`config.mk`:
```
export PLATFORM = asap7
export DESIGN_NAME = multi_push_multi_pop_fifo
export DESIGN_NICKNAME = d
export VERILOG_FILES = /design/src/rtl/multi_push_multi_pop_fifo.sv
export SDC_FILE = /design/constraint.sdc
export NUM_CORES = 1
export LEC_CHECK = 0
export ABC_CLOCK_PERIOD_IN_PS = 850
export BUFFER_PORTS_ARGS = -buffer_cell BUFx3_ASAP7_75t_R
export CORE_MARGIN = 1.5
export CORE_UTILIZATION = 55
export CORNER = TC
export DETAILED_ROUTE_END_ITERATION = 16
export GPL_ROUTABILITY_DRIVEN = 0
export HOLD_SLACK_MARGIN = 12.0
export PLACE_DENSITY = 0.91
export SETUP_SLACK_MARGIN = 50.0
export SLEW_MARGIN = 5
export SYNTH_ARGS = -nofsm -noshare
export SYNTH_HDL_FRONTEND = slang
export SYNTH_SLANG_ARGS = --single-unit
```
`constraint.sdc`:
```
# times in ps, capacitances in fF
create_clock -name clk -period 850 [get_ports clk]
set_input_delay 0 -clock clk [delete_from_list [all_inputs] [get_ports clk]]
set_output_delay 0 -clock clk [all_outputs]
set_load 0.5 [all_outputs]
```
`src/rtl/multi_push_multi_pop_fifo.sv`:
```
// Multi-word FIFO: up to N words pushed and popped per cycle.
// Circular buffer of D entries with show-ahead read lanes.
module multi_push_multi_pop_fifo #(
    parameter int W = 8,
    parameter int D = 4,
    parameter int N = 4,
    localparam int WN = $clog2(N + 1)
) (
    input  logic                  clk,
    input  logic                  rst,
    input  logic [WN-1:0]         push,
    input  logic [N-1:0][W-1:0]   push_data,
    input  logic [WN-1:0]         pop,
    output logic [N-1:0][W-1:0]   pop_data,
    output logic [WN-1:0]         can_push,
    output logic [WN-1:0]         can_pop
);

    localparam int CW = $clog2(D + 1);
    localparam int PW = (D > 1) ? $clog2(D) : 1;

    logic [PW-1:0] rd_ptr;
    logic [PW-1:0] wr_ptr;
    logic [CW-1:0] count;
    logic [W-1:0]  mem [D];

    logic          push_ok;
    logic          pop_ok;
    logic [CW-1:0] push_amt;
    logic [CW-1:0] pop_amt;

    // base + off never reaches 2*D, so one subtraction wraps it
    function automatic logic [PW-1:0] wrap(input logic [PW-1:0] base,
                                           input int off);
        int s;
        s = int'(base) + off;
        if (s >= D) s = s - D;
        return PW'(s);
    endfunction

    // Availability from registered count; oversize requests are dropped
    always_comb begin
        can_pop  = (int'(count) > N) ? WN'(N) : WN'(count);
        can_push = ((D - int'(count)) > N) ? WN'(N)
                                           : WN'(D - int'(count));
        push_ok  = (push != '0) && (push <= can_push);
        pop_ok   = (pop != '0) && (pop <= can_pop);
        push_amt = push_ok ? CW'(push) : '0;
        pop_amt  = pop_ok ? CW'(pop) : '0;
    end

    // Pointer and occupancy state
    always_ff @(posedge clk or negedge rst) begin
        if (!rst) begin
            rd_ptr <= '0;
            wr_ptr <= '0;
            count  <= '0;
        end else begin
            if (push_ok) wr_ptr <= wrap(wr_ptr, int'(push));
            if (pop_ok)  rd_ptr <= wrap(rd_ptr, int'(pop));
            count <= count + push_amt - pop_amt;
        end
    end

    // Storage write: lanes below push land at consecutive entries
    always_ff @(posedge clk) begin
        for (int i = 0; i < N; i++) begin
            if (push_ok && (i < int'(push)))
                mem[wrap(wr_ptr, i)] <= push_data[i];
        end
    end

    // Show-ahead read lanes, oldest word on lane 0
    always_comb begin
        pop_data = '0;
        for (int i = 0; i < N; i++)
            pop_data[i] = mem[wrap(rd_ptr, i)];
    end

endmodule

```
==> results of run 1 <==
power breakdown:
group	internal (W)	switching (W)	leakage [nW]
clock network	0.0000168	0.0000193	1.11
registers	0.000111	0.0000462	8.61
logic	0.000352	0.000302	52.7
metal layers:
metal,up-vias,global-route usage (%),routed length (um)
M7,-,0,0
M3,507,19.47,779
M6,0,0,1
M5,2,2.305,45
M2,3094,22.94,570
M4,47,2.325,222
M1,2334,-,-
area by class of cell:
class                   instances  area (um^2)
clock inverters                 2       0.1750
well taps                      80        2.333
flip-flops and latches         39        11.98
repair buffers                167        13.36
tie cells                       7       0.3062
clock buffers                   6       0.7144
fillers                       519        40.17
multi-input cells             433        47.49
inverters                      54        2.449
worst max-delay path: stages, from the launching register on:
cell and delay (ps):
DFFASRHQNx1 119, NAND2x2 36, NAND3x1 40, AOI221x1 68, OA211x2 60, OR4x1 111
OAI21x1 28, BUFx2 26, OAI22x1 11, BUFx2 29
worst max-delay path by stage:
stage / start / to / slack, ps / depth (start not counted)
floorplan: count[1] / count[2] / 436 / 12
global placement: count[2] / mem[3][2] / 364 / 7
detailed placement: count[2] / mem[3][7] / 346 / 7
CTS: count[2] / mem[3][7] / 329 / 8
global route: count[2] / mem[3][1] / 298 / 8
finish: count[2] / mem[2][5] / 310 / 9
cells by family after synthesis:
group / share of synthesized area, %
other: 0.06495
flip-flops: 17.80
XOR/XNOR: 2.858
AO/OA/AOI/OAI: 46.55
adder cells (fa/ha/maj): 0.8010
buffers and inverters: 11.63
AND/OR/NAND/NOR: 20.31
Yosys cell counts (8+ instances only):
| master | n | area, um^2 |
|---|---|---|
| INVx1 | 51 | 2.231 |
| NAND2x1 | 47 | 4.112 |
| OA211x2 | 41 | 4.782 |
| AO31x2 | 8 | 1.866 |
| DFFHQNx1 | 32 | 9.331 |
| OAI22x1 | 17 | 2.479 |
| OAI21x1 | 18 | 2.100 |
| AOI211x1 | 16 | 2.799 |
| AO22x1 | 8 | 1.050 |
| AND2x2 | 36 | 3.149 |
| AOI21x1 | 10 | 1.166 |
| XNOR2x2 | 10 | 1.604 |
| OR2x2 | 10 | 0.8748 |
| AO32x1 | 24 | 2.799 |
| OR3x1 | 21 | 1.837 |
| BUFx3 | 10 | 0.8748 |
| OA21x2 | 60 | 6.124 |
| BUFx2 | 39 | 2.843 |
| NOR2x1 | 15 | 1.312 |
| AO21x1 | 56 | 4.899 |
| AND3x1 | 18 | 1.575 |
stage by stage:
| step | cells | total power [W] | hold slack (ps) | area (um^2) |
|---|---|---|---|---|
| final | 788 | 0.0008470 | 15.89 | 78.80 |
| after global routing | 788 | 0.0008799 | 15.03 | 78.80 |
| after CTS | 788 | 0.0008383 | 14.18 | 78.80 |
| after detailed placement | 694 | 0.0007553 | -4.828 | 71.65 |
| after global placement | 694 | 0.0007412 | -5.136 | 71.65 |
| after floorplan | 592 | 0.0006691 | -21.16 | 67.61 |
flip-flops by register name (all words and copies together), names as in the netlist:
register,cells
count,3
mem,32
rd_ptr,2
wr_ptr,2
timing repair:
action | CTS | global route
endpoints found under the setup margin | 0 | 0
hold endpoints to repair | 44 | 0
hold buffers | 86 | 0
setup buffers | 0 | 0
==> metrics.txt, run 1 <==
Clock Skews 3.635 ps; CP Max Fanout 16; TritonRoute pass-1 iters 4; Synth Warn # 1; largest net degree at the start of global routing 50; Routed Antenna Nets 0; Synth Instances 586; commonest non-fill, non-tap cell in the layout BUFx2; DRT Wirelength 1619 um; clock latency on the worst-skew pair 57 ps; min-delay src push_data[14]; vias in the first global route 5345; CTS tree built; fin. max-slew vios 0; fin util 66.24%; standard-cell rows 40; Rel. slew slack 33.25%; via count 5984; Final nets 749; DP Worst Slack 345.9 ps; WHS Endpoint mem[0][6]; most frequent cells in the layout BUFx2, BUFx3, OA21x2, AO21x1, INVx1; DRT iter0 DRCs 260; Hold Vio Cnt, Final 0; CTS clk-pin slew, worst paths 24 ps; Startpoint Class flip-flop; synthesized flop and latch total 39; synthesis-to-finish area growth 17.02%; Unique masters post-synth 39; post-DR wirelength/cell 2.055 um; width of the die 14.07 um; PortBufs 77; CTS resizes 0; r2r startpoint count[2]; Crit path arrival time 595 ps; vias per cell 7.594; Root Buffer BUFx4; core area 119.0 um^2; Final period util 63.52%; slack of the critical path 310.1 ps; share of layout cells above drive strength 1 49.44%; logic depth of the worst register-to-register path 9; top_reg_cell synth DFFHQNx1; RSZ-0062 raised after global routing false; CTS Buf Count 5; # clock sinks 39; synthesized area per cell 0.1149 um^2; FFs w/ async S/R, synth 17.95%; reg2reg setup slack 310 ps; Max Clk Rate 1.852 GHz; Residual DRC 0; Antenna Cells 0; pwr/cell area 10750 nW/um^2; total negative setup slack 0 ps; Max-cap violations 0; outcome complete, no violations; post-detail-place hpwl 1198 um; worst vdd ir 0.005466 V; Die Footprint 197.8 um^2; CTS Buffer Depth 2; H-tree levels 2; hold path cells 5; grt total ovfl 0; leakage 62.44 nW; WS Path Type flip-flop to flip-flop; endpoint class of the critical path flip-flop; Initial Util 56.61%; Least-Margin Pin Slew 213.6 ps; Seq/Total Area, Yosys 17.80%; fin crit period 539.9 ps; Hold Path Class input port to flip-flop; first-pass GRT wire length 2590 um; Required @ worst endpoint 905 ps; IO Count 78; chip height 14.07 um; FF-to-FF End mem[2][5]; GRT Total Usage 9.702%; Netlist Area Pre-Place 67.35 um^2; setup violators final 0
No activity file was read; power rests on OpenSTA's default activity.
==> run 2, diff against run 1 <==
- ABC_AREA: default -> 1
- ABC_CLOCK_PERIOD_IN_PS: 850 -> 550
- PLACE_DENSITY: 0.91 -> 0.9
- clock period: 850 -> 550 ps (I/O delays scaled with it)
==> run 2 against run 1 <==
Against the previous run:
- critical path depth is 3 higher
- cell count is 19% higher
- via count is 8.8% higher
- wire length is 17% higher
- synthesized cell count is 18% higher
- critical endpoint is now mem[0][6]
- non-clock buffer count is 30 higher
- clock-buffer cell count is 2 higher
- sequential share of layout area is 2.5 points lower
- global-route usage is 0.39 points higher
==> metrics.txt, run 2 <==
outcome complete, no violations; chip height 14.98 um (+6.5%); Antenna Cells 0 (unchanged); GRT Total Usage 10.10% (+0.39 points); crit-path max cell delay 91 ps (-28 ps); Hold Vio Cnt, Final 0 (unchanged); Residual DRC 0 (unchanged); grt total ovfl 0 (unchanged); fin. max-slew vios 0 (unchanged); post-synth top area cell OAI21x1; via count 6509 (+8.8%); Hold Path Class input port to flip-flop; count leader, synth OAI21x1; Max Clk Rate 2.084 GHz (+12%); Seq/Total Area, Yosys 15.19% (-2.6 points); width of the die 14.98 um (+6.5%); Buf/Inv on CP 4 (+2); fin crit period 479.9 ps (-59.99 ps); Die Footprint 224.3 um^2 (+13%); setup violators final 0 (unchanged); RSZ-0062 raised after global routing false; Unique masters post-synth 28 (-28%); Least-Margin Pin Slew 203.0 ps (-10.63 ps); synthesized flop and latch total 39 (unchanged); Synth Instances 693 (+18%); share of layout cells above drive strength 1 31.46% (-18 points); slowest CP cell DFFASRHQNx1; Final period util 87.26% (+24 points); Max-cap violations 0 (unchanged); vias in the first global route 6016 (+13%); DRT iter0 DRCs 193 (-26%); post-route cell area 94.10 um^2 (+19%); largest registers mem: 32 flops, count: 3 flops; WS Path Type flip-flop to flip-flop; DP Worst Slack 76.39 ps (-269.6 ps); Root Buffer BUFx4; Routed Antenna Nets 0 (unchanged); most frequent cells in the layout BUFx2, OAI21x1, NOR2x1, BUFx3, NAND2x1; CTS resizes 0 (unchanged); TritonRoute pass-1 iters 4 (unchanged); top_reg_cell synth DFFHQNx1; largest net degree at the start of global routing 68 (+36%); CTS Buffer Depth 2 (unchanged); total negative setup slack 0 ps (unchanged); CP Max Fanout 9 (-7); pwr/cell area 15170 nW/um^2 (+41%); CTS tree built; slack of the critical path 70.06 ps (-240.0 ps); Reg with most FFs mem; synthesis-to-finish area growth 19.25%; PortBufs 77 (unchanged); IO Count 78 (unchanged); synthesized area per cell 0.1139 um^2 (-0.92%); Clock Skews 2.541 ps (-1.095 ps); post-detail-place hpwl 1396 um (+17%); vias per cell 6.939 (-8.6%); Required @ worst endpoint 596 ps (-309 ps); most used cell, CP OAI21x1; # clock sinks 39 (unchanged); core area 138.6 um^2 (+16%); Area after DPL 85.15 um^2 (+19%); most common library cells after synthesis OAI21x1, NOR2x1, NAND2x1; Top delay family on crit path compound AO/OA/AOI/OAI gates; Startpoint Class flip-flop; worst vdd ir 0.006591 V (+21%); CTS Buf Count 5 (unchanged); clock latency on the worst-skew pair 57 ps (about the same); max reg flops 32 (unchanged); commonest non-fill, non-tap cell in the layout BUFx2; H-tree levels 2 (unchanged); CTS clk-pin slew, worst paths 25 ps (about the same); Final nets 893 (+19%); FFs w/ async S/R, synth 17.95% (unchanged); post-synth top area share 14.93% (+1.1 points); first-pass GRT wire length 3014 um (+16%); Netlist Area Pre-Place 78.91 um^2 (+17%); endpoint class of the critical path flip-flop; leakage 73.33 nW (+17%); Area contributors post-synth OAI21x1, NAND3x1, DFFHQNx1, NOR2x1, NAND2x1; Synth Warn # 1 (unchanged); DRT Wirelength 1892 um (+17%); post-DR wirelength/cell 2.017 um (-1.8%); Crit path arrival time 526 ps (-69 ps); Initial Util 56.95% (+0.35 points); standard-cell rows 43 (+7.5%); Rel. slew slack 36.57% (+3.3 points); sequence of cells on the critical path AOI21x1 -> INVx2 -> NAND3x1 -> OAI21x1 -> OAI21x1 -> NAND3x2 -> BUFx3 -> OAI21x1 -> NOR2x1 -> BUFx2 -> OAI21x1 -> BUFx2
## run 2: cell count changes in the layout (fill, tap and decap cells not counted), sizes merged, moves of 27 or more
| cell | delta |
|---|---|
| AND2 | -31 |
| AOI21 | +27 |
| BUF | +32 |
| INV | +31 |
| NAND2 | +52 |
| NAND3 | +74 |
| NOR2 | +85 |
| OA21 | -44 |
| OA211 | -41 |
| OAI21 | +83 |
## run 2: worst paths after layout
path / from / end / slack [ps] / cells after the start
hold / removal: push_data[12] / mem[3][4] / 14 / 6
max in group asynchronous: rst / count[2] / 483 / 8
hold reg to reg: wr_ptr[0] / wr_ptr[0] / 76 / 1
setup reg to reg: count[2] / mem[0][6] / 70 / 12
min in group asynchronous: rst / count[0] / 25 / 7
setup / recovery: count[2] / mem[0][6] / 70 / 12
## run 2: repair_timing
action / 4_1_cts / 5_1_grt
hold endpoints to repair: 45 / 1
endpoints found under the setup margin: 0 / 12
setup buffers: 0 / 7
hold buffers: 100 / 1
## run 2: worst register-to-register path, stage by stage (launching register included)
cell and delay (ps):
DFFASRHQNx1 91, AOI21x1 42, INVx2 18, NAND3x1 19
OAI21x1 48, OAI21x1 73, NAND3x2 44, BUFx3 45
OAI21x1 20, NOR2x1 16, BUFx2 22, OAI21x1 12
BUFx2 20
## run 2: layout make-up
type | count | area, um^2
clock buffer | 8 | 0.8602
sequential | 39 | 11.98
timing repair buffer | 197 | 15.88
tie | 7 | 0.3062
fill | 611 | 44.45
multi-input combinational | 514 | 58.71
tap | 86 | 2.508
inverter | 87 | 3.849
## run 2: power breakdown
part | internal [W] | switching, W
Clock | 0.0000276 | 0.0000291
Combinational | 0.000516 | 0.000648
Sequential | 0.000172 | 0.0000351
## run 2: cells by family (layout without fill, tap and decap cells)
| family | after synthesis | in the layout | synth area share [%] |
|---|---|---|---|
| AND/OR/NAND/NOR | 293 | 293 | 42.92 |
| AO/OA/AOI/OAI | 205 | 205 | 28.20 |
| buffers and inverters | 139 | 292 | 10.35 |
| flip-flops | 39 | 39 | 15.19 |
| XOR/XNOR | 12 | 12 | 2.439 |
| adder cells (fa/ha/maj) | 4 | 4 | 0.8500 |
| other | 1 | 7 | 0.05543 |
## run 2: per-stage QoR
step	cells	power [W]	util (%)	hold slack (ps)
floorplan	699	0.001068	-	-21.16
global placement	822	0.001249	61.45	-3.876
detailed placement	822	0.001262	61.45	-4.019
CTS	930	0.001397	67.34	13.19
global route	938	0.001481	67.92	15.00
finish	938	0.001427	67.92	14.32
## run 2: routing by layer
layer | wire length [um] | vias to the layer above | track usage (%) | share of wire, %
M1 | - | 2530 | - | -
M6 | 0 | 2 | 0 | 0
M4 | 215 | 53 | 2.175 | 11
M3 | 957 | 456 | 21.18 | 51
M7 | 4 | - | 0.2025 | 0.21
M2 | 661 | 3466 | 22.88 | 35
M5 | 52 | 2 | 2.272 | 2.7
